The PDK used here is IHP SG13G2 with a modified .lib file: the timing, capacitance and power values were changed, while the .lef, .gds and wire RC files are unchanged. All results below are for the modified .lib, and differ from what the original PDK gives.

$ cat src/rtl/psdifir_i2s_tx_pkg.sv
// psdifir_i2s_tx_pkg
//   Shared definitions for the I2S transmit path of the psdifir audio chain:
//   default widths, the transmit FSM state encoding and a constant clog2
//   helper usable in port/parameter declarations.
package psdifir_i2s_tx_pkg;

  localparam int DEF_SAMPLE_W   = 18;
  localparam int DEF_SLOT_W     = 32;
  localparam int DEF_BCLK_DIV   = 32;
  localparam int DEF_FIFO_DEPTH = 4;

  typedef enum logic [1:0] {
    ST_IDLE  = 2'd0,
    ST_RUN   = 2'd1,
    ST_DRAIN = 2'd2
  } tx_state_t;

  // Ceiling log2; clog2(1) = 0.
  function automatic int clog2(input int value);
    int result;
    int v;
    result = 0;
    v = value - 1;
    while (v > 0) begin
      result = result + 1;
      v = v >> 1;
    end
    return result;
  endfunction

endpackage

$ cat src/rtl/psdifir_pair_fifo.sv
// psdifir_pair_fifo
//   Synchronous FIFO holding stereo pairs {left,right} between the FIR result
//   strobes and the fixed-rate I2S frame. DEPTH must be a power of two so the
//   pointers wrap naturally.
// Ports
//   clk, rst_n        clock / asynchronous active-low reset (flushes the FIFO)
//   wr_en, wr_data    write request; ignored while full
//   rd_en, rd_data    pop request; rd_data shows the head entry combinationally
//   full, empty       status
//   level             number of entries stored (0..DEPTH)
module psdifir_pair_fifo
  import psdifir_i2s_tx_pkg::*;
#(
  parameter int WIDTH = 2 * DEF_SAMPLE_W,
  parameter int DEPTH = DEF_FIFO_DEPTH
) (
  input  logic                    clk,
  input  logic                    rst_n,
  input  logic                    wr_en,
  input  logic [WIDTH-1:0]        wr_data,
  input  logic                    rd_en,
  output logic [WIDTH-1:0]        rd_data,
  output logic                    full,
  output logic                    empty,
  output logic [clog2(DEPTH):0]   level
);

  localparam int PTR_W = clog2(DEPTH);
  localparam logic [PTR_W:0] FULL_LEVEL = DEPTH[PTR_W:0];

  logic [WIDTH-1:0] mem [DEPTH];
  logic [PTR_W-1:0] wr_ptr_reg;
  logic [PTR_W-1:0] rd_ptr_reg;
  logic [PTR_W:0]   level_reg;
  logic             wr_ok;
  logic             rd_ok;

  assign full    = (level_reg == FULL_LEVEL);
  assign empty   = (level_reg == '0);
  assign wr_ok   = wr_en & ~full;
  assign rd_ok   = rd_en & ~empty;
  assign rd_data = mem[rd_ptr_reg];
  assign level   = level_reg;

  // Storage carries no reset: stale contents are unreachable once level is 0.
  always_ff @(posedge clk) begin
    if (wr_ok) begin
      mem[wr_ptr_reg] <= wr_data;
    end
  end

  always_ff @(posedge clk or negedge rst_n) begin
    if (!rst_n) begin
      wr_ptr_reg <= '0;
      rd_ptr_reg <= '0;
      level_reg  <= '0;
    end else begin
      if (wr_ok) wr_ptr_reg <= wr_ptr_reg + 1'b1;
      if (rd_ok) rd_ptr_reg <= rd_ptr_reg + 1'b1;
      case ({wr_ok, rd_ok})
        2'b10:   level_reg <= level_reg + 1'b1;
        2'b01:   level_reg <= level_reg - 1'b1;
        default: level_reg <= level_reg;
      endcase
    end
  end

endmodule

$ cat src/rtl/psdifir_i2s_tx.sv
// psdifir_i2s_tx
//   Serialises filtered stereo pairs from the psdifir core onto an I2S link.
//   A small pair FIFO decouples FIR result timing from the fixed frame rate.
//   Build option: define PSDIFIR_I2S_TX_HOLD_EN to retransmit the last popped
//   pair on underrun; otherwise an all-zero pair is sent.
// Ports
//   clockext100MHz  system clock (rising edge)
//   reset           asynchronous active-low reset
//   tx_enable       1 = run link, 0 = finish current frame then idle
//   dataout_ready   1-cycle strobe qualifying left_out/right_out
//   left_out        left sample (two's complement, SAMPLE_W bits)
//   right_out       right sample
//   clr_flags       1-cycle strobe clearing overflow/underrun
//   i2s_bclk        bit clock
//   i2s_lrclk       word select (0 = left, 1 = right)
//   i2s_sdata       serial data, MSB first, changes with bclk falling
//   fifo_level      pairs currently buffered
//   overflow        sticky: strobe arrived while FIFO full
//   underrun        sticky: frame started with FIFO empty
module psdifir_i2s_tx
  import psdifir_i2s_tx_pkg::*;
#(
  parameter int SAMPLE_W   = DEF_SAMPLE_W,
  parameter int SLOT_W     = DEF_SLOT_W,
  parameter int BCLK_DIV   = DEF_BCLK_DIV,
  parameter int FIFO_DEPTH = DEF_FIFO_DEPTH
) (
  input  logic                        clockext100MHz,
  input  logic                        reset,
  input  logic                        tx_enable,
  input  logic                        dataout_ready,
  input  logic [SAMPLE_W-1:0]         left_out,
  input  logic [SAMPLE_W-1:0]         right_out,
  input  logic                        clr_flags,
  output logic                        i2s_bclk,
  output logic                        i2s_lrclk,
  output logic                        i2s_sdata,
  output logic [clog2(FIFO_DEPTH):0]  fifo_level,
  output logic                        overflow,
  output logic                        underrun
);

  localparam int FRAME_W = 2 * SLOT_W;
  localparam int PAIR_W  = 2 * SAMPLE_W;
  localparam int CNT_W   = clog2(BCLK_DIV);
  localparam int BIT_W   = clog2(FRAME_W);
  localparam logic [CNT_W-1:0] RISE_CNT = CNT_W'(BCLK_DIV / 2 - 1);
  localparam logic [CNT_W-1:0] FALL_CNT = CNT_W'(BCLK_DIV - 1);
  localparam logic [BIT_W-1:0] LAST_BIT = BIT_W'(FRAME_W - 1);
  localparam logic [BIT_W-1:0] LR_FIRST = BIT_W'(SLOT_W - 1);
  localparam logic [BIT_W-1:0] LR_LAST  = BIT_W'(FRAME_W - 2);

  tx_state_t         state_reg, state_next;
  logic [CNT_W-1:0]  cnt_reg;
  logic [BIT_W-1:0]  bit_reg;
  logic [FRAME_W-1:0] shift_reg;
  logic              bclk_reg;
  logic              overflow_reg;
  logic              underrun_reg;

  logic              fifo_full, fifo_empty;
  logic              pop, load, underrun_set;
  logic [PAIR_W-1:0] head_pair, sub_pair, load_pair;
  logic              rise_tick, fall_tick, frame_end;

  psdifir_pair_fifo #(
    .WIDTH (PAIR_W),
    .DEPTH (FIFO_DEPTH)
  ) u_fifo (
    .clk     (clockext100MHz),
    .rst_n   (reset),
    .wr_en   (dataout_ready),
    .wr_data ({left_out, right_out}),
    .rd_en   (pop),
    .rd_data (head_pair),
    .full    (fifo_full),
    .empty   (fifo_empty),
    .level   (fifo_level)
  );

  // Lay a pair out as one I2S frame: each sample left-justified in its slot.
  function automatic logic [FRAME_W-1:0] pack_frame(input logic [PAIR_W-1:0] pair);
    logic [FRAME_W-1:0] l_ext, r_ext;
    l_ext = FRAME_W'(pair[PAIR_W-1:SAMPLE_W]);
    r_ext = FRAME_W'(pair[SAMPLE_W-1:0]);
    return (l_ext << (FRAME_W - SAMPLE_W)) | (r_ext << (SLOT_W - SAMPLE_W));
  endfunction

`ifdef PSDIFIR_I2S_TX_HOLD_EN
  logic [PAIR_W-1:0] last_pair_reg;

  always_ff @(posedge clockext100MHz or negedge reset) begin
    if (!reset) begin
      last_pair_reg <= '0;
    end else if (pop) begin
      last_pair_reg <= head_pair;
    end
  end

  assign sub_pair = last_pair_reg;
`else
  assign sub_pair = '0;
`endif

  assign rise_tick = (cnt_reg == RISE_CNT);
  assign fall_tick = (cnt_reg == FALL_CNT);
  assign frame_end = fall_tick && (bit_reg == LAST_BIT);
  assign load_pair = fifo_empty ? sub_pair : head_pair;

  always_comb begin
    state_next   = state_reg;
    pop          = 1'b0;
    load         = 1'b0;
    underrun_set = 1'b0;
    case (state_reg)
      ST_IDLE: begin
        if (tx_enable && !fifo_empty) begin
          state_next = ST_RUN;
          pop        = 1'b1;
          load       = 1'b1;
        end
      end
      ST_RUN: begin
        if (frame_end) begin
          pop          = !fifo_empty;
          load         = 1'b1;
          underrun_set = fifo_empty;
        end
        if (!tx_enable) state_next = ST_DRAIN;
      end
      ST_DRAIN: begin
        // The frame in flight always completes; re-enabling mid-frame resumes
        // normal popping at the next boundary.
        if (frame_end)      state_next = ST_IDLE;
        else if (tx_enable) state_next = ST_RUN;
      end
      default: state_next = ST_IDLE;
    endcase
  end

  always_ff @(posedge clockext100MHz or negedge reset) begin
    if (!reset) begin
      state_reg <= ST_IDLE;
      cnt_reg   <= '0;
      bit_reg   <= '0;
      shift_reg <= '0;
      bclk_reg  <= 1'b0;
    end else begin
      state_reg <= state_next;
      if (state_next == ST_IDLE) begin
        cnt_reg   <= '0;
        bit_reg   <= '0;
        shift_reg <= '0;
        bclk_reg  <= 1'b0;
      end else if (state_reg == ST_IDLE) begin
        // Link start: left MSB is on sdata in the first RUN cycle, bclk
        // rises half a bit period later.
        cnt_reg   <= '0;
        bit_reg   <= '0;
        bclk_reg  <= 1'b0;
        shift_reg <= pack_frame(load_pair);
      end else begin
        cnt_reg <= fall_tick ? '0 : cnt_reg + 1'b1;
        if (rise_tick)      bclk_reg <= 1'b1;
        else if (fall_tick) bclk_reg <= 1'b0;
        if (fall_tick) begin
          bit_reg   <= frame_end ? '0 : bit_reg + 1'b1;
          shift_reg <= load ? pack_frame(load_pair) : (shift_reg << 1);
        end
      end
    end
  end

  // Flag set wins over a simultaneous clear.
  always_ff @(posedge clockext100MHz or negedge reset) begin
    if (!reset) begin
      overflow_reg <= 1'b0;
      underrun_reg <= 1'b0;
    end else begin
      if (dataout_ready && fifo_full) overflow_reg <= 1'b1;
      else if (clr_flags)             overflow_reg <= 1'b0;
      if (underrun_set)               underrun_reg <= 1'b1;
      else if (clr_flags)             underrun_reg <= 1'b0;
    end
  end

  assign i2s_bclk  = bclk_reg;
  assign i2s_sdata = shift_reg[FRAME_W-1];
  // Word select leads each slot's MSB by one bit period.
  assign i2s_lrclk = (bit_reg >= LR_FIRST) && (bit_reg <= LR_LAST);
  assign overflow  = overflow_reg;
  assign underrun  = underrun_reg;

endmodule

$ cat config.mk
export PLATFORM = ihp-sg13g2
export DESIGN_NAME = psdifir_i2s_tx
export DESIGN_NICKNAME = d
export VERILOG_FILES = /design/src/rtl/psdifir_i2s_tx_pkg.sv /design/src/rtl/psdifir_pair_fifo.sv /design/src/rtl/psdifir_i2s_tx.sv
export SDC_FILE = /design/constraint.sdc
export NUM_CORES = 1
export LEC_CHECK = 0
export BUFFER_PORTS_ARGS = -buffer_cell sg13g2_buf_2
export CAP_MARGIN = 20
export CORE_MARGIN = 25
export CORE_UTILIZATION = 50
export CTS_CLUSTER_DIAMETER = 200
export DETAILED_ROUTE_END_ITERATION = 8
export LIB_FILES = /design/modified/sg13g2_stdcell_typ_1p20V_25C.lib
export PLACE_DENSITY_LB_ADDON = 0.3
export SYNTH_ARGS = -nofsm -noshare
export SYNTH_HDL_FRONTEND = slang
export SYNTH_HIERARCHICAL = 1
export SYNTH_SLANG_ARGS = --single-unit
$ cat constraint.sdc
create_clock -name clockext100MHz -period 1.93 [get_ports clockext100MHz]
set_input_delay 0 -clock clockext100MHz [delete_from_list [all_inputs] [get_ports clockext100MHz]]
set_output_delay 0 -clock clockext100MHz [all_outputs]
set_load 0.01 [all_outputs]
$ cat ihp-sg13g2_excerpts/config.mk
# Excerpt of ihp-sg13g2/config.mk
# The design's config.mk overrides what is set with ?=.
export DONT_USE_CELLS += \
sg13g2_lgcp_1 \
sg13g2_sighold \
sg13g2_slgcp_1 \
sg13g2_dfrbp_2
export IO_PLACER_V ?= Metal2
export IO_PLACER_H ?= Metal3
export MIN_ROUTING_LAYER    ?= Metal2
export MAX_ROUTING_LAYER    ?= Metal5
$ cat ihp-sg13g2_excerpts/tech.lef
# Excerpt of ihp-sg13g2/lef/sg13g2_tech.lef
LAYER Metal1
  TYPE ROUTING ;
  DIRECTION HORIZONTAL ;
  PITCH 0.42 ;
  WIDTH 0.16 ;
END Metal1
LAYER Metal2
  TYPE ROUTING ;
  DIRECTION VERTICAL ;
  PITCH 0.48 ;
  WIDTH 0.20 ;
END Metal2
LAYER Metal3
  TYPE ROUTING ;
  DIRECTION HORIZONTAL ;
  PITCH 0.42 ;
  WIDTH 0.20 ;
END Metal3
LAYER Metal4
  TYPE ROUTING ;
  DIRECTION VERTICAL ;
  PITCH 0.48 ;
  WIDTH 0.20 ;
END Metal4
LAYER Metal5
  TYPE ROUTING ;
  DIRECTION HORIZONTAL ;
  PITCH 0.42 ;
  WIDTH 0.20 ;
END Metal5
# Excerpt of ihp-sg13g2/lef/sg13g2_stdcell.lef
SITE CoreSite
  CLASS CORE ;
  SIZE 0.48 BY 3.78 ;
END CoreSite
$ cat ihp-sg13g2_excerpts/setRC.tcl
# Excerpt of ihp-sg13g2/setRC.tcl
# kohm/um and pF/um, for estimates until the routed wires are extracted.
set_layer_rc -layer Metal2 -resistance 2.53519E-03 -capacitance 1.69121E-04
set_layer_rc -layer Metal3 -resistance 1.54329E-03 -capacitance 1.82832E-04
set_layer_rc -layer Metal4 -resistance 6.31424E-04 -capacitance 1.66454E-04
set_layer_rc -layer Metal5 -resistance 6.84051E-04 -capacitance 8.57431E-05
set_wire_rc -signal -resistance 2.07259E-03 -capacitance 1.73072E-04
set_wire_rc -clock -resistance 2.48603E-03 -capacitance 1.44812E-04
$ cat ihp-sg13g2_excerpts/modified/cells.lib
/* modified .lib (not the original values) */
/* An excerpt, not the whole library; the values are the modified ones that the flow read. It holds,
   for a selection of cell families, the type with the most instances after synthesis of the first
   run. It also covers part of the worst setup path after synthesis of the first run. Delay tables
   are given for some arcs of that path, cut to the rows and columns near its slews and loads.
   Further tables are examples, with their first few index points only. Everything else is left out.
   */
/* /design/modified/sg13g2_stdcell_typ_1p20V_25C.lib (modified) */
library (sg13g2_stdcell_typ_1p20V_25C) {
  delay_model : table_lookup;
  capacitive_load_unit (1,pf);
  leakage_power_unit : "1pW";
  time_unit : "1ns";
  voltage_unit : "1V";
  input_threshold_pct_fall : 50;
  input_threshold_pct_rise : 50;
  nom_voltage : 1.2;
  output_threshold_pct_fall : 50;
  output_threshold_pct_rise : 50;
  slew_lower_threshold_pct_fall : 20;
  slew_lower_threshold_pct_rise : 20;
  slew_upper_threshold_pct_fall : 80;
  slew_upper_threshold_pct_rise : 80;
  power_lut_template (POWER_7x7ds1) {
    variable_1 : input_transition_time;
    variable_2 : total_output_net_capacitance;
  }
  lu_table_template (TIMING_DELAY_7x7ds1) {
    variable_1 : input_net_transition;
    variable_2 : total_output_net_capacitance;
  }
  power_lut_template (passive_POWER_7x1ds1) {
    variable_1 : input_transition_time;
  }
  cell (sg13g2_a21oi_1) {
    area : 9.072;
    cell_leakage_power : 120.201;
    pin (Y) {
      direction : "output";
      function : "!((A1*A2)+B1)";
      timing () {
        related_pin : "A2";
        timing_sense : negative_unate;
        timing_type : combinational;
        cell_fall (TIMING_DELAY_7x7ds1) {
          index_1 ("0.0186, 0.0966, 0.174, 0.3294");
          index_2 ("0.001, 0.0234");
          values ( \
            "0.0721486, 0.228101", \
            "0.119667, 0.289712", \
            "0.150902, 0.343073", \
            "0.194347, 0.431074" \
          );
        }
      }
    }
    pin (A1) {
      direction : "input";
      capacitance : 0.0030742;
      rise_capacitance : 0.00304564;
      fall_capacitance : 0.00310276;
    }
    pin (A2) {
      direction : "input";
      capacitance : 0.00311048;
      rise_capacitance : 0.00315774;
      fall_capacitance : 0.00306322;
    }
    pin (B1) {
      direction : "input";
      capacitance : 0.00293586;
      rise_capacitance : 0.00300778;
      fall_capacitance : 0.00286395;
    }
  }
  cell (sg13g2_and2_1) {
    area : 9.072;
    cell_leakage_power : 133.482;
    pin (X) {
      direction : "output";
      function : "(A*B)";
      timing () {
        related_pin : "A";
        timing_sense : positive_unate;
        timing_type : combinational;
        cell_rise (TIMING_DELAY_7x7ds1) {
          index_1 ("0.0186, 0.0966");
          index_2 ("0.001, 0.0234");
          values ( \
            "0.0662975, 0.135082", \
            "0.0984872, 0.168245" \
          );
        }
      }
    }
    pin (A) {
      direction : "input";
      capacitance : 0.00226288;
      rise_capacitance : 0.00226449;
      fall_capacitance : 0.00226126;
    }
    pin (B) {
      direction : "input";
      capacitance : 0.00225715;
      rise_capacitance : 0.00230465;
      fall_capacitance : 0.00220964;
    }
  }
  cell (sg13g2_buf_1) {
    area : 7.2576;
    cell_leakage_power : 154.444;
    pin (X) {
      direction : "output";
      function : "A";
      timing () {
        related_pin : "A";
        timing_sense : positive_unate;
        timing_type : combinational;
        cell_rise (TIMING_DELAY_7x7ds1) {
          index_1 ("0.0966, 0.174, 0.3294, 0.6408");
          index_2 ("0.0234, 0.039, 0.0648");
          values ( \
            "0.168628, 0.217949, 0.2991", \
            "0.19298, 0.242208, 0.323495", \
            "0.229056, 0.27819, 0.359111", \
            "0.281379, 0.330092, 0.41091" \
          );
        }
        cell_fall (TIMING_DELAY_7x7ds1) {
          index_1 ("0.0186, 0.0966, 0.174");
          index_2 ("0.001, 0.0234, 0.039");
          values ( \
            "0.0595491, 0.121917, 0.161335", \
            "0.0965939, 0.160614, 0.200106", \
            "0.119126, 0.184714, 0.22433" \
          );
        }
      }
    }
    pin (A) {
      direction : "input";
      capacitance : 0.00221812;
      rise_capacitance : 0.00224688;
      fall_capacitance : 0.00218937;
    }
  }
  cell (sg13g2_dfrbpq_1) {
    area : 48.9888;
    cell_leakage_power : 520.726;
    pin (Q) {
      direction : "output";
      function : "IQ";
      timing () {
        related_pin : "CLK";
        timing_sense : non_unate;
        timing_type : rising_edge;
        cell_fall (TIMING_DELAY_7x7ds1) {
          index_1 ("0.0186, 0.0966");
          index_2 ("0.0234, 0.039");
          values ( \
            "0.23003, 0.268104", \
            "0.271538, 0.309763" \
          );
        }
      }
    }
    pin (CLK) {
      direction : "input";
      capacitance : 0.00213265;
      rise_capacitance : 0.0022864;
      fall_capacitance : 0.00195328;
      internal_power () {
        rise_power (passive_POWER_7x1ds1) {
          index_1 ("0.0186, 0.0966");
          values ( \
            "0.0086165, 0.00831519" \
          );
        }
      }
    }
    pin (D) {
      direction : "input";
      capacitance : 0.00109311;
      rise_capacitance : 0.00108534;
      fall_capacitance : 0.00110088;
    }
    pin (RESET_B) {
      direction : "input";
      capacitance : 0.00391673;
      rise_capacitance : 0.00392437;
      fall_capacitance : 0.00391035;
    }
    ff (IQ,IQN) {
      clear : "RESET_B'";
      clocked_on : "CLK";
      next_state : "D";
    }
  }
  cell (sg13g2_inv_1) {
    area : 5.4432;
    cell_leakage_power : 82.5342;
    pin (Y) {
      direction : "output";
      function : "!(A)";
      timing () {
        related_pin : "A";
        timing_sense : negative_unate;
        timing_type : combinational;
        cell_rise (TIMING_DELAY_7x7ds1) {
          index_1 ("0.0186, 0.0966, 0.174");
          index_2 ("0.001, 0.0234");
          values ( \
            "0.0322866, 0.133288", \
            "0.0625384, 0.199985", \
            "0.0776511, 0.252817" \
          );
        }
      }
    }
    pin (A) {
      direction : "input";
      capacitance : 0.00212191;
      rise_capacitance : 0.00216021;
      fall_capacitance : 0.00208363;
    }
  }
  cell (sg13g2_mux2_1) {
    area : 18.144;
    cell_leakage_power : 394.142;
    pin (X) {
      direction : "output";
      function : "(!S*A0)+(S*A1)";
      timing () {
        related_pin : "A0";
        timing_sense : positive_unate;
        timing_type : combinational;
        cell_rise (TIMING_DELAY_7x7ds1) {
          index_1 ("0.0186, 0.0966, 0.174");
          index_2 ("0.001, 0.0234, 0.039");
          values ( \
            "0.0800954, 0.151691, 0.196694", \
            "0.1161, 0.188033, 0.233133", \
            "0.1406, 0.213439, 0.258684" \
          );
        }
      }
      internal_power () {
        related_pin : "S";
        rise_power (POWER_7x7ds1) {
          index_1 ("0.0186, 0.0966, 0.174");
          index_2 ("0.001, 0.0234");
          values ( \
            "0.0108921, 0.0113488", \
            "0.0107825, 0.0112161", \
            "0.0107451, 0.0110937" \
          );
        }
      }
    }
    pin (A0) {
      direction : "input";
      capacitance : 0.00214102;
      rise_capacitance : 0.00217372;
      fall_capacitance : 0.00210832;
    }
    pin (A1) {
      direction : "input";
      capacitance : 0.00222115;
      rise_capacitance : 0.00225371;
      fall_capacitance : 0.00218859;
    }
    pin (S) {
      direction : "input";
      capacitance : 0.00388874;
      rise_capacitance : 0.00392437;
      fall_capacitance : 0.0038531;
    }
  }
  cell (sg13g2_nand3_1) {
    area : 9.072;
    cell_leakage_power : 118.571;
    pin (Y) {
      direction : "output";
      function : "!(A*B*C)";
      timing () {
        related_pin : "A";
        timing_sense : negative_unate;
        timing_type : combinational;
        cell_rise (TIMING_DELAY_7x7ds1) {
          index_1 ("0.0186, 0.0966, 0.174");
          index_2 ("0.001, 0.0234, 0.039");
          values ( \
            "0.0256186, 0.0893872, 0.132626", \
            "0.0492942, 0.132368, 0.176997", \
            "0.0610425, 0.166523, 0.216295" \
          );
        }
      }
      internal_power () {
        related_pin : "C";
        rise_power (POWER_7x7ds1) {
          index_1 ("0.0186, 0.0966");
          index_2 ("0.001, 0.0234");
          values ( \
            "0.00225852, 0.00226996", \
            "0.00205463, 0.0021675" \
          );
        }
      }
    }
    pin (A) {
      direction : "input";
      capacitance : 0.00213103;
      rise_capacitance : 0.00215765;
      fall_capacitance : 0.00210441;
    }
    pin (B) {
      direction : "input";
      capacitance : 0.00222702;
      rise_capacitance : 0.00230503;
      fall_capacitance : 0.00214901;
    }
    pin (C) {
      direction : "input";
      capacitance : 0.00220459;
      rise_capacitance : 0.00229419;
      fall_capacitance : 0.00211499;
    }
  }
  cell (sg13g2_nor3_1) {
    area : 9.072;
    cell_leakage_power : 173.053;
    pin (Y) {
      direction : "output";
      function : "!(A+B+C)";
      timing () {
        related_pin : "A";
        timing_sense : negative_unate;
        timing_type : combinational;
        cell_rise (TIMING_DELAY_7x7ds1) {
          index_1 ("0.0186, 0.0966");
          index_2 ("0.001, 0.0234");
          values ( \
            "0.125897, 0.451987", \
            "0.167838, 0.496894" \
          );
        }
      }
    }
    pin (A) {
      direction : "input";
      capacitance : 0.00261955;
      rise_capacitance : 0.00258401;
      fall_capacitance : 0.00265508;
    }
    pin (B) {
      direction : "input";
      capacitance : 0.00262937;
      rise_capacitance : 0.00262101;
      fall_capacitance : 0.00263774;
    }
    pin (C) {
      direction : "input";
      capacitance : 0.00252192;
      rise_capacitance : 0.00258928;
      fall_capacitance : 0.00245457;
    }
  }
  cell (sg13g2_o21ai_1) {
    area : 9.072;
    cell_leakage_power : 252.014;
    pin (Y) {
      direction : "output";
      function : "!((A1+A2)*B1)";
      timing () {
        related_pin : "A1";
        timing_sense : negative_unate;
        timing_type : combinational;
        cell_rise (TIMING_DELAY_7x7ds1) {
          index_1 ("0.0186, 0.0966, 0.174");
          index_2 ("0.001, 0.0234, 0.039");
          values ( \
            "0.0601573, 0.201264, 0.297886", \
            "0.0858135, 0.230429, 0.327305", \
            "0.102496, 0.255389, 0.352619" \
          );
        }
      }
    }
    pin (A1) {
      direction : "input";
      capacitance : 0.00333783;
      rise_capacitance : 0.00342954;
      fall_capacitance : 0.00324613;
    }
    pin (A2) {
      direction : "input";
      capacitance : 0.00330719;
      rise_capacitance : 0.00349226;
      fall_capacitance : 0.00312212;
    }
    pin (B1) {
      direction : "input";
      capacitance : 0.00317753;
      rise_capacitance : 0.00326662;
      fall_capacitance : 0.00308844;
    }
  }
  cell (sg13g2_tiehi) {
    area : 7.2576;
    cell_leakage_power : 61.5501;
    pin (L_HI) {
      direction : "output";
      function : "1";
    }
  }
  cell (sg13g2_xnor2_1) {
    area : 14.5152;
    cell_leakage_power : 296.046;
    pin (Y) {
      direction : "output";
      function : "!(A^B)";
      timing () {
        related_pin : "A";
        timing_sense : non_unate;
        timing_type : combinational;
        cell_rise (TIMING_DELAY_7x7ds1) {
          index_1 ("0.0186, 0.0966, 0.174");
          index_2 ("0.001, 0.0234");
          values ( \
            "0.0614676, 0.210649", \
            "0.0925897, 0.246999", \
            "0.111923, 0.278395" \
          );
        }
      }
    }
    pin (A) {
      direction : "input";
      capacitance : 0.00421634;
      rise_capacitance : 0.00424124;
      fall_capacitance : 0.00419145;
    }
    pin (B) {
      direction : "input";
      capacitance : 0.00381623;
      rise_capacitance : 0.00383221;
      fall_capacitance : 0.00380026;
    }
  }
}
Results with the modified .lib:
# Word-level counts from Yosys, hierarchy flattened
# Memories as Yosys holds them, arrays and structs flattened.
# Cells that the tools add are included.
totals:
  latch_bits: 0
  ramBits: 144
  input_bits: 41
  n_memories: 1
  mem_bits_ro: 0
  register_bits: 87
  elab_cells: 79
classes:
  muxes: 34
  reduce_logical: 13
  shifts: 0
  multipliers: 0
  div: 0
  n_eq_ne: 8
  bitwise_logic: 5
  add_sub_neg: 6
  magnitude_cmp: 2
mem_list:
  columns: ["name", "words", "width", "read_ports", "rd_clocked_by_memory_dff", "wr", "line_no", "text"]
  rows:
  - ["u_fifo.mem", 4, 36, 1, 0, 1, "psdifir_pair_fifo.sv:31", "logic [WIDTH-1:0] mem [DEPTH];"]
op_table:
  columns: ["cell", "n"]
  rows:
  - ["64-bit 2-to-1 mux", 4]
  - ["64-bit by 32-bit OR with 64-bit output", 1]
  - ["36-bit 2-to-1 mux", 1]
  - ["6-bit 2-to-1 mux", 4]
  - ["5-bit 2-to-1 mux", 3]
  - ["1-bit 2-to-1 mux", 14]
  - ["2-bit 2-to-1 mux", 4]
  - ["6-bit by 1-bit adder with 6-bit output (second input constant)", 1]
  - ["6-bit == test (second input constant)", 1]
  - ["6-bit by 5-bit >= comparator with 1-bit output (second input constant)", 1]
  - ["6-bit less-or-equal comparator (second input constant)", 1]
  - ["2-bit one-hot mux with 3 select lines", 1]
  - ["3-bit one-hot mux with 2 select lines", 1]
  - ["2-bit nonzero test", 3]
  - ["5-bit by 1-bit adder with 5-bit output (second input constant)", 1]
  - ["5-bit by 4-bit == test with 1-bit output (second input constant)", 1]
  - ["5-bit == test (second input constant)", 1]
  - ["2-bit by 1-bit adder with 2-bit output (second input constant)", 2]
  - ["2-bit by 1-bit == test with 1-bit output (second input constant)", 2]
  - ["2-bit == test (second input constant)", 2]
  - ["1-bit logical AND", 4]
  - ["2-bit logical NOT", 2]
  - ["1-bit one-hot mux with 2 select lines", 2]
  - ["4-bit nonzero test", 1]
  - ["other kinds (8)", 10]

# Logic depth before layout (Yosys ltp)
# Gate-level depths: netlist of the first run.
logic_depth:
  ltp_word: 9
  mapped_depth: 11
  mapped_depth_nobuf: 8

# Modules after synthesis
# The synthesis of the first run kept the hierarchy.
modules_own_cells:
  columns: ["mod", "cells_each", "seq_area_each_um2", "n_inst", "area_per_inst_um2"]
  rows:
  - ["psdifir_pair_fifo", 401, 7397.3, 1, 12361.5]
  - ["psdifir_i2s_tx", 418, 3233.3, 1, 6217.9]

# Worst setup path before layout of the first run
# No wires, ideal clock.
synth_timing:
  kind: "register -> register"
  from: "register u_fifo.level_reg[0] (netlist: u_fifo/level[0])"
  to: "register u_fifo.level_reg[2] (netlist: u_fifo/level[2])"
  stages_incl_launch_ff: 10
  slack_ns: 0.017
  n_path_buf: 4
  required_time_ns: 1.775
  arrival_time_ns: 1.758
  path_cell_list: "dfrbpq_1 -> buf_16 -> nor3_1 -> buf_1 -> buf_1 -> nor3_1 -> buf_1 -> nor2b_1 -> a21oi_1 -> nor3_1"
synth_via:
  elab_chain_len: 8
synth_rtl:
  columns: ["element", "line_no", "text"]
  rows:
  - ["start: declaration", "psdifir_pair_fifo.sv:34", "logic [PTR_W:0] level_reg;"]
  - ["start signal: assignment", "psdifir_pair_fifo.sv:61", "2'b10: level_reg <= level_reg + 1'b1;"]
  - ["start signal: assignment", "psdifir_pair_fifo.sv:62", "2'b01: level_reg <= level_reg - 1'b1;"]
  - ["start signal: assignment", "psdifir_pair_fifo.sv:63", "default: level_reg <= level_reg;"]
  - ["3-bit logical NOT *", "psdifir_pair_fifo.sv:39", "assign empty = (level_reg == '0);"]
  - ["via fifo_empty", "psdifir_i2s_tx.sv:61", "logic fifo_full, fifo_empty;"]
  - ["1-bit logical NOT *", "psdifir_i2s_tx.sv:117, psdifir_i2s_tx.sv:125", null]
  - ["1-bit logical AND", "psdifir_i2s_tx.sv:117", "if (tx_enable && !fifo_empty) begin"]
  - ["1-bit 2-to-1 mux", "psdifir_i2s_tx.sv:117", null]
  - ["1-bit one-hot mux with 2 select lines *", "psdifir_i2s_tx.sv:115", "case (state_reg)"]
  - ["via pop", "psdifir_i2s_tx.sv:62", "logic pop, load, underrun_set;"]
  - ["1-bit bitwise AND *", "psdifir_pair_fifo.sv:41", "assign rd_ok = rd_en & ~empty;"]
  - ["2-bit by 1-bit == test with 1-bit output or 2-bit == test (tied branches)", "psdifir_pair_fifo.sv:60", "case ({wr_ok, rd_ok})"]
  - ["3-bit one-hot mux with 2 select lines or 2-bit nonzero test (tied branches)", null, null]
# Mark *: on every way through the listed nets, which the timed path passes. The rest lies on a longest branch.
# A chain may end at the register's enable or synchronous reset.

# Worst setup path after layout of the first run
layout_timing:
  from: "register cnt_reg[0]"
  to: "register shift_reg[63]"
layout_via:
  elab_chain_len: 8
layout_rtl:
  columns: ["element", "line_no", "text"]
  rows:
  - ["start: declaration", "psdifir_i2s_tx.sv:54", "logic [CNT_W-1:0] cnt_reg;"]
  - ["start signal: assignment", "psdifir_i2s_tx.sv:163", "cnt_reg <= fall_tick ? '0 : cnt_reg + 1'b1;"]
  - ["5-bit == test *", "psdifir_i2s_tx.sv:106", "assign fall_tick = (cnt_reg == FALL_CNT);"]
  - ["1-bit logical AND", "psdifir_i2s_tx.sv:107", "assign frame_end = fall_tick && (bit_reg == LAST_BIT);"]
  - ["1-bit 2-to-1 mux", "psdifir_i2s_tx.sv:124", "if (frame_end) begin"]
  - ["1-bit one-hot mux with 2 select lines", "psdifir_i2s_tx.sv:115", null]
  - ["64-bit 2-to-1 mux", "psdifir_i2s_tx.sv:168", "shift_reg <= load ? pack_frame(load_pair) : (shift_reg << 1);"]
  - ["64-bit 2-to-1 mux", "psdifir_i2s_tx.sv:166", "if (fall_tick) begin"]
  - ["64-bit 2-to-1 mux", "psdifir_i2s_tx.sv:155", "end else if (state_reg == ST_IDLE) begin"]
  - ["64-bit 2-to-1 mux", "psdifir_i2s_tx.sv:150", "if (state_next == ST_IDLE) begin"]
  - ["end signal: assignment", "psdifir_i2s_tx.sv:161", "shift_reg <= pack_frame(load_pair);"]
  - ["end signal: assignment", "psdifir_i2s_tx.sv:168", null]
  - ["end: declaration", "psdifir_i2s_tx.sv:56", "logic [FRAME_W-1:0] shift_reg;"]
# Every way passes the cells marked *; elsewhere a longest branch is shown, timed or not. The select of a mux whose other input is x is not followed.

# The excerpt's cells in the synthesized netlist of the first run
synth_cell_usage:
  columns: ["cell_type", "n", "area_um2"]
  rows:
  - ["dfrbpq_1", 217, 10630.6]
  - ["mux2_1", 139, 2522.0]
  - ["nand3_1", 75, 680.4]
  - ["inv_1", 56, 304.8]
  - ["o21ai_1", 55, 499.0]
  - ["nor3_1", 39, 353.8]
  - ["buf_1", 26, 188.7]
  - ["xnor2_1", 8, 116.1]
  - ["a21oi_1", 6, 54.4]
  - ["and2_1", 4, 36.3]
  - ["tiehi", 1, 7.3]
  - ["types not in the excerpt (22)", 193, 3186.0]
  - ["all cells", 819, 18579.4]

# Slew, load and delay along the worst setup path after synthesis of the first run
# No wires, ideal clock.
synth_path_start:
  kind: "register -> register"
  launch_clk_at_ns: 0.0000
synth_arcs:
  columns: ["cell_type", "arc", "edges", "input_transition_ns", "fanout", "output_load_pF", "arc_delay_ns"]
  rows:
  - ["dfrbpq_1", "CLK -> Q", "rise -> fall", 0.0000, 2, 0.0264, 0.2275]
  - ["buf_16", "A -> X", "fall -> fall", 0.0965, 9, 0.0268, 0.1184]
  - ["nor3_1", "A -> Y", "fall -> rise", 0.0267, 5, 0.0101, 0.2627]
  - ["buf_1", "A -> X", "rise -> rise", 0.2704, 10, 0.0264, 0.2247]
  - ["buf_1", "A -> X", "rise -> rise", 0.1327, 10, 0.0253, 0.1860]
  - ["nor3_1", "B -> Y", "rise -> fall", 0.1265, 1, 0.0022, 0.1077]
  - ["buf_1", "A -> X", "fall -> fall", 0.0709, 10, 0.0224, 0.1450]
  - ["nor2b_1", "A -> Y", "fall -> rise", 0.0873, 3, 0.0080, 0.1651]
  - ["a21oi_1", "A2 -> Y", "rise -> fall", 0.1556, 1, 0.0027, 0.1573]
  - ["nor3_1", "A -> Y", "fall -> rise", 0.0864, 1, 0.0011, 0.1636]
synth_path_end:
  arrival_time_ns: 1.7579
  required_time_ns: 1.7751
  slack_ns: 0.0172

Results with the modified .lib:
==> results.json, run 1 <==
{
  "status": "completed",
  "arrival_ps": 1960,
  "drv_fanout": 0,
  "die_area_um2": 58900,
  "antenna_found_initial": 0,
  "power_density_nw_per_um2": 716,
  "grt_max_degree": 9,
  "hpwl_um": 21800,
  "crit_fanout": 7,
  "drt_wl_total_um": 29200,
  "maxClockFrequency_mhz": 571,
  "fin_ws_ps": 178,
  "fin_hold_ws_ps": 259,
  "cts_root_buf": "buf_8",
  "netlist.area_leader.share_pct": 57.2,
  "die_h_um": 243,
  "drc": 0,
  "synthToLayoutAreaGrowth_pct": 19.4,
  "layout.nets": 1170,
  "taps": 0,
  "pre_cts_ws_ps": 136,
  "grt_pass1_wl_um": 47300,
  "vias": 6541,
  "crit_path_frequent_cell": "buf_1",
  "hold_violations": 0,
  "seq_area_frac_synth_pct": 57.2,
  "cts_tree": "built",
  "critPathMaxStageDelay_ps": 250,
  "avgRoutedWirePerCell_um": 25.9,
  "yosys_warnings": 4,
  "vias_per_cell": 5.79,
  "clk_path_buf_depth": 3,
  "antenna_cells": 0,
  "hp-class": "input port to flop",
  "p_leak_nw": 1180,
  "tns_ps": 0,
  "numCtsBuffers": 33,
  "clock_latency_ps": 340,
  "slew_headroom_pct": 81.4,
  "drv_slew": 0,
  "rsz0062_at_grt": "no",
  "skew_ps": 9.09,
  "syn-cell-area_um2": 18600,
  "io_pins": 49,
  "htreeDepth": 2,
  "setup_viol": 0,
  "synth_top_area_cell": "dfrbpq_1",
  "finalPower_w": 0.0159,
  "synth.area.top_cells": "dfrbpq_1 (57%), mux2_1 (14%), mux4_1 (7.4%)",
  "cp.required_ps": 2140,
  "synth_top_flop_cell": "dfrbpq_1",
  "gr-total-overflow": 0,
  "antenna_left": 0,
  "worstMarginPinSlew_ps": 466,
  "startpoint_type": "flop",
  "ir_worst_vdd_uv": 6750,
  "crit_path_end_kind": "flop",
  "die_w_um": 243,
  "postCtsSetupBuffers": 0,
  "drv_cap": 0,
  "core_um2": 36300,
  "grt_pass1_vias": 7488,
  "crit_chain": "and4_1 > and4_1 > buf_1 > buf_1 > buf_1 > buf_1 > o21ai_1 > nand3_1",
  "num_rows": 50,
  "routed.top_layer": "Metal5",
  "cp_slowest_cell": "and4_1",
  "finalCriticalPeriod_ps": 1750,
  "largest_reg_flops": 144,
  "routed-wl-metal3_um": 13600,
  "clk_pin_slew_ps": 30,
  "grt.total_usage_pct": 6.64,
  "drive_gt1_share_pct": 10.5,
  "yosysUniqueCellTypes": 33,
  "cts_sinks": 217,
  "drt_iter0_drc": 233,
  "gp_congestion": 0.482,
  "dr.pass1.iters": 4,
  "yosysMostFrequentCell": "dfrbpq_1",
  "drt-metal2-wl_um": 15300,
  "syn_avg_cell_area_um2": 22.7,
  "io_buffers": 48,
  "start_util_pct": 51.2,
  "synth.top_cells.by_count": "dfrbpq_1 (217), mux2_1 (139), nand3_1 (75), nand2_1 (58), inv_1 (56)",
  "wl_metal4_um": 297,
  "ys_seq_elements": 217,
  "postSynthCellCount": 819,
  "finalCritPeriodShare_pct": 90.8,
  "crit_type": "flop to flop"
}
-- layout by cell type, fill, tap and decap left out, drive strengths merged --
master / count
buf: 189
nand3: 75
o21ai: 55
nand2: 60
mux4: 36
xnor2: 8
tiehi: 144
a21o: 1
inv: 57
and2: 4
nand3b: 3
nand2b: 4
a22oi: 1
nor3: 39
and3: 2
dfrbpq: 217
nor2b: 7
nor2: 17
a21oi: 10
mux2: 145
dlygate4sd3: 40
and4: 4
nand4: 4
xor2: 7
-- timing repair --
action	in CTS	in global routing
hold buffers	40	0
hold endpoints to repair	151	0
resized for setup	0	2
endpoints found under the setup margin	0	2
-- worst paths after layout --
path / slack (ps) / cells past startpoint / start / end
max: 180 / 8 / cnt_reg[0] / shift_reg[63]
min: 260 / 3 / tx_enable / state_reg[1]
max reg2reg: 180 / 8 / cnt_reg[0] / shift_reg[63]
min reg2reg: 290 / 2 / shift_reg[33] / shift_reg[33]
max in group asynchronous: 960 / 5 / reset / shift_reg[53]
min in group asynchronous: 320 / 2 / reset / underrun
-- critical path, delay by kind of cell, from the launching register on --
family / cells / cell delay (ps)
buffers and inverters: 4 / 800
AND/OR/NAND/NOR: 3 / 490
flip-flops: 1 / 230
AO/OA/AOI/OAI: 1 / 90
-- layout make-up --
type                    instances  area (µm²)
clock buffers                  34        1400
clock inverters                 1        18.1
fillers                      1743       14100
inverters                      56         305
multi-input cells             482        6780
flip-flops and latches        217       10600
tie cells                     144        1050
repair buffers                195        2010
-- logic make-up (layout without fill, tap and decap cells) --
family | Yosys count | after routing | synth area share (%)
AO/OA/AOI/OAI | 67 | 67 | 3.42
XOR/XNOR | 15 | 15 | 1.17
buffers and inverters | 119 | 286 | 6.27
flip-flops | 217 | 217 | 57.2
multiplexers | 181 | 181 | 21.6
other | 1 | 144 | 0.0391
AND/OR/NAND/NOR | 219 | 219 | 10.3
-- stage by stage --
stage          utilization (%)  cells  instance area [µm²]
6_report                  61.1   1129                22200
5_1_grt                   61.1   1129                22200
4_1_cts                   61.1   1129                22200
3_5_place_dp              55.4   1054                20100
3_3_place_gp              55.4   1054                20100
2_1_floorplan                -    962                19600
-- power breakdown --
group / switching (W) / total, W / internal, W
Sequential: 0.000578 / 0.00729 / 0.00671
Clock: 0.00113 / 0.00395 / 0.00282
Combinational: 0.00163 / 0.00464 / 0.00301
-- metal layers --
layer / vias to the layer above / track usage, %
Metal5: - / 0
Metal1: 3559 / -
Metal3: 48 / 11.4
Metal2: 2932 / 15.5
Metal4: 2 / 0.156
Power figures use the tool's default switching activity.
==> run 2: changes to the inputs <==
- BUFFER_PORTS_ARGS: -buffer_cell sg13g2_buf_2 -> not set
- CORE_ASPECT_RATIO: not set -> 0.9
- DONT_BUFFER_PORTS: not set -> 1
Results with the modified .lib:
==> results.json, run 2 (synthesis results as in run 1) <==
{
  "htreeDepth": 2,
  "layout.nets": 1120,
  "avgRoutedWirePerCell_um": 26.7,
  "hold_depth": 2,
  "clk_path_buf_depth": 3,
  "synthToLayoutAreaGrowth_pct": 16.8,
  "seq_power_share_pct": 46.2,
  "drv_fanout": 0,
  "cts_sinks": 217,
  "antenna_found_initial": 0,
  "ff2ff_path_depth": 10,
  "cp.required_ps": 2140,
  "num_rows": 47,
  "dr.pass1.iters": 4,
  "numCtsBuffers": 33,
  "drive_gt1_share_pct": 6.58,
  "p_leak_nw": 1180,
  "drt_iter0_drc": 270,
  "clk_pin_slew_ps": 30,
  "start_util_pct": 51.6,
  "vias": 6386,
  "pwr-share-comb_pct": 28.7,
  "final_cell_area_um2": 21700,
  "clock_power_share_pct": 25.1,
  "startpoint_type": "flop",
  "fin_ws_ps": 145,
  "cts_root_buf": "buf_8",
  "grt_pass1_vias": 6973,
  "clock_latency_ps": 350,
  "io_buffers": 0,
  "die_h_um": 233,
  "layout_commonest_cell": "dfrbpq_1",
  "gp_congestion": 0.465,
  "setup_viol": 0,
  "fin_cells": 1079,
  "taps": 0,
  "power_density_nw_per_um2": 727,
  "drv_slew": 0,
  "final_cell_mix": "dfrbpq_1 (217), tiehi (144), mux2_1 (139)",
  "hp-class": "input port to flop",
  "nFillCells": 1730,
  "io_pins": 49,
  "antenna_left": 0,
  "p_int_w": 0.0125,
  "tns_ps": 0,
  "antenna_cells": 0,
  "finalCritPeriodShare_pct": 92.5,
  "skew_ps": 9.23,
  "worstMarginPinSlew_ps": 292,
  "place_area_um2": 19500,
  "die_area_um2": 59000,
  "p_switching_w": 0.00331,
  "finalCriticalPeriod_ps": 1780,
  "drv_cap": 0,
  "ir_worst_vdd_uv": 9160,
  "grt.total_usage_pct": 6.33,
  "hpwl_um": 20700,
  "cts_tree": "built",
  "pre_cts_ws_ps": 115,
  "arrival_ps": 2000,
  "rsz0062_at_grt": "no",
  "hold_violations": 0,
  "crit_path_end_kind": "flop",
  "grt_max_degree": 74,
  "gr-total-overflow": 0,
  "drc": 0,
  "status": "completed",
  "switching_share_pct": 21.0,
  "crit_type": "flop to flop",
  "dp_cells": 991,
  "crit_fanout": 6,
  "grt_pass1_wl_um": 45600,
  "slew_headroom_pct": 88.3,
  "die_w_um": 253,
  "core_um2": 36000,
  "vias_per_cell": 5.92,
  "maxClockFrequency_mhz": 560,
  "drt_wl_total_um": 28800,
  "largest_reg_flops": 144
}
## run 2: path summary, 6_finish.rpt
check | startpoint | end | slack (ps)
min in group asynchronous | reset | shift_reg[45] | 440
setup / recovery | cnt_reg[0] | u_fifo/level[0] | 150
hold / removal | dataout_ready | u_fifo/mem[2][6] | 30
max in group asynchronous | reset | shift_reg[27] | 930
setup reg to reg | cnt_reg[0] | u_fifo/level[0] | 150
hold reg to reg | shift_reg[37] | shift_reg[37] | 290
## run 2: routing by layer
metal,routed length (µm),up-vias,GRT usage [%]
Metal5,0,-,0
Metal4,297,0,0
Metal3,13500,45,10.7
Metal2,15000,2884,15.1
Metal1,-,3457,-
## run 2: area by class of cell
cell class                 count  area (µm²)  share of cell area (%)
timing repair buffer         145        1530                    7.06
clock buffer                  34        1400                    6.43
multi-input combinational    482        6780                    31.2
inverter                      56         305                    1.40
tie                          144        1050                    4.81
clock inverter                 1        18.1                  0.0836
sequential                   217       10600                    49.0
## run 2: stage by stage
step	utilization (%)	power, W	hold WS [ps]
finish	60.3	0.0158	30.2
global route	60.3	0.0166	25.3
CTS	60.0	0.0159	20.1
detailed placement	54.3	0.0118	85.9
global placement	54.3	0.0117	84.5
floorplan	-	0.0109	73.1
## run 2: critical path, cell delays in order (launching register included)
cell and delay [ps]:
dfrbpq_1 240, and4_1 220, and4_1 190, nor2_1 110
nor3_1 170, buf_1 160, buf_2 140, nand3_1 90
o21ai_1 50, nor3_1 80, a21o_1 200
## run 2: repair_timing
action,4_1_cts,5_1_grt
setup buffers,0,0
hold endpoints to repair,225,0
hold buffers,40,0
endpoints found under the setup margin,0,2
gates resized for setup,0,2
## run 2: power by group through the flow
stage | registers, W | logic [W] | clock network, W
final | 0.00729 | 0.00454 | 0.00396
after global routing | 0.00745 | 0.00496 | 0.00415
after CTS | 0.00732 | 0.00456 | 0.00400
after detailed placement | 0.00736 | 0.00444 | 0
after global placement | 0.00732 | 0.00439 | 0
after floorplan | 0.00707 | 0.00388 | 0
==> run 3: changes to the inputs <==
- RECOVER_POWER: not set -> 100
Results with the modified .lib:
==> results.json, run 3 (synthesis results as in run 1) <==
{
  "layout_commonest_cell": "dfrbpq_1",
  "drive_gt1_share_pct": 5.28,
  "layout.nets": 1120,
  "hold_violations": 0,
  "routed-wl-metal3_um": 13500,
  "grt_pass1_wl_um": 45600,
  "drc": 0,
  "gr-total-overflow": 0,
  "io_buffers": 0,
  "worstMarginPinSlew_ps": 415,
  "clk_pin_slew_ps": 30,
  "vias_per_cell": 5.92,
  "grt.total_usage_pct": 6.33,
  "grt_pass1_vias": 6973,
  "power_density_nw_per_um2": 728,
  "numCtsBuffers": 33,
  "drv_slew": 0,
  "hp-class": "input port to flop",
  "die_h_um": 233,
  "fin_hold_ws_ps": 17.1,
  "skew_ps": 11.2,
  "finalPower_w": 0.0157,
  "tns_ps": 0,
  "cp.required_ps": 2140,
  "slew_headroom_pct": 83.5,
  "routed.top_layer": "Metal4",
  "largest_reg_flops": 144,
  "clock_latency_ps": 340,
  "crit_path_end_kind": "flop",
  "cts_sinks": 217,
  "drt_wl_total_um": 28800,
  "final_cell_area_um2": 21600,
  "arrival_ps": 2000,
  "io_pins": 49,
  "antenna_cells": 0,
  "clk_path_buf_depth": 3,
  "setup_viol": 0,
  "rsz0062_at_grt": "no",
  "synthToLayoutAreaGrowth_pct": 16.4,
  "die_w_um": 253,
  "crit_fanout": 6,
  "fin_cells": 1079,
  "drv_fanout": 0,
  "avgRoutedWirePerCell_um": 26.7,
  "grt_max_degree": 74,
  "antenna_left": 0,
  "cts_tree": "built",
  "status": "completed",
  "crit_type": "flop to flop",
  "finalCriticalPeriod_ps": 1790,
  "wl_metal4_um": 388,
  "drt_iter0_drc": 275,
  "num_rows": 47,
  "dp_cells": 991,
  "place_area_um2": 19500,
  "cts_root_buf": "buf_8",
  "ir_worst_vdd_uv": 9150,
  "startpoint_type": "flop",
  "drv_cap": 0,
  "start_util_pct": 51.6,
  "final_cell_mix": "dfrbpq_1 (217), tiehi (144), mux2_1 (139)",
  "taps": 0,
  "die_area_um2": 59000,
  "gp_congestion": 0.465,
  "core_um2": 36000,
  "antenna_found_initial": 0,
  "dr.pass1.iters": 4,
  "drt-metal2-wl_um": 15000,
  "hpwl_um": 20700,
  "postCtsSetupBuffers": 0,
  "htreeDepth": 2,
  "finalCritPeriodShare_pct": 93.0,
  "vias": 6385,
  "maxClockFrequency_mhz": 557,
  "p_leak_nw": 1180
}
[run 3: changes by cell type in the layout (fill, tap and decap cells not counted)]
cell,delta
a21oi_1,+4
a21oi_2,-4
buf_1,+7
buf_2,-3
buf_4,-3
buf_8,-1
nand2_1,+1
nand2_2,-1
nor2_1,+1
nor2_2,-1
nor2b_1,+1
nor2b_2,-1
[run 3: area by class of cell]
| type | instances | area [µm²] |
|---|---|---|
| Multi-Input combinational cell | 482 | 6750 |
| Clock inverter | 1 | 18.1 |
| Timing Repair Buffer | 145 | 1490 |
| Inverter | 56 | 305 |
| Fill cell | 1740 | 14400 |
| Sequential cell | 217 | 10600 |
| Tie cell | 144 | 1050 |
| Clock buffer | 34 | 1400 |
[run 3: path summary, 6_finish.rpt]
kind	from	end	slack, ps	cells past startpoint
max reg2reg	cnt_reg[0]	u_fifo/level[0]	140	10
max in group asynchronous	reset	shift_reg[27]	930	4
min reg2reg	shift_reg[37]	shift_reg[37]	290	2
max	cnt_reg[0]	u_fifo/level[0]	140	10
min in group asynchronous	reset	shift_reg[45]	450	2
min	dataout_ready	u_fifo/mem[2][6]	20	2
[run 3: report_power, final]
part | total (W) | internal (W) | switching [W]
clock | 0.00396 | 0.00282 | 0.00114
combinational | 0.00449 | 0.00291 | 0.00158
sequential | 0.00729 | 0.00671 | 0.000576
total | 0.0157 | 0.0124 | 0.00329
[run 3: worst max-delay path, cell delays in order (launching register included)]
cell,delay (ps)
dfrbpq_1,240
and4_1,230
and4_1,190
nor2_1,110
nor3_1,170
buf_1,160
buf_2,140
nand3_1,90
o21ai_1,50
nor3_1,80
a21o_1,200
[run 3: routing by layer]
layer / track usage, % / vias to the layer above
Metal5: 0 / -
Metal4: 0 / 0
Metal3: 10.7 / 47
Metal2: 15.1 / 2882
Metal1: - / 3456
[run 3: repair_timing]
action	4_1_cts	5_1_grt
gates resized for setup	0	2
hold endpoints to repair	225	0
endpoints found under the setup margin	0	2
hold buffers	40	0
[run 3: metrics by stage]
step | utilization, % | setup WS, ps
6_report | 60.1 | 136
2_1_floorplan | - | 17.2
4_1_cts | 60.0 | 0.335
5_1_grt | 60.1 | 13.8
3_3_place_gp | 54.3 | 204
3_5_place_dp | 54.3 | 115
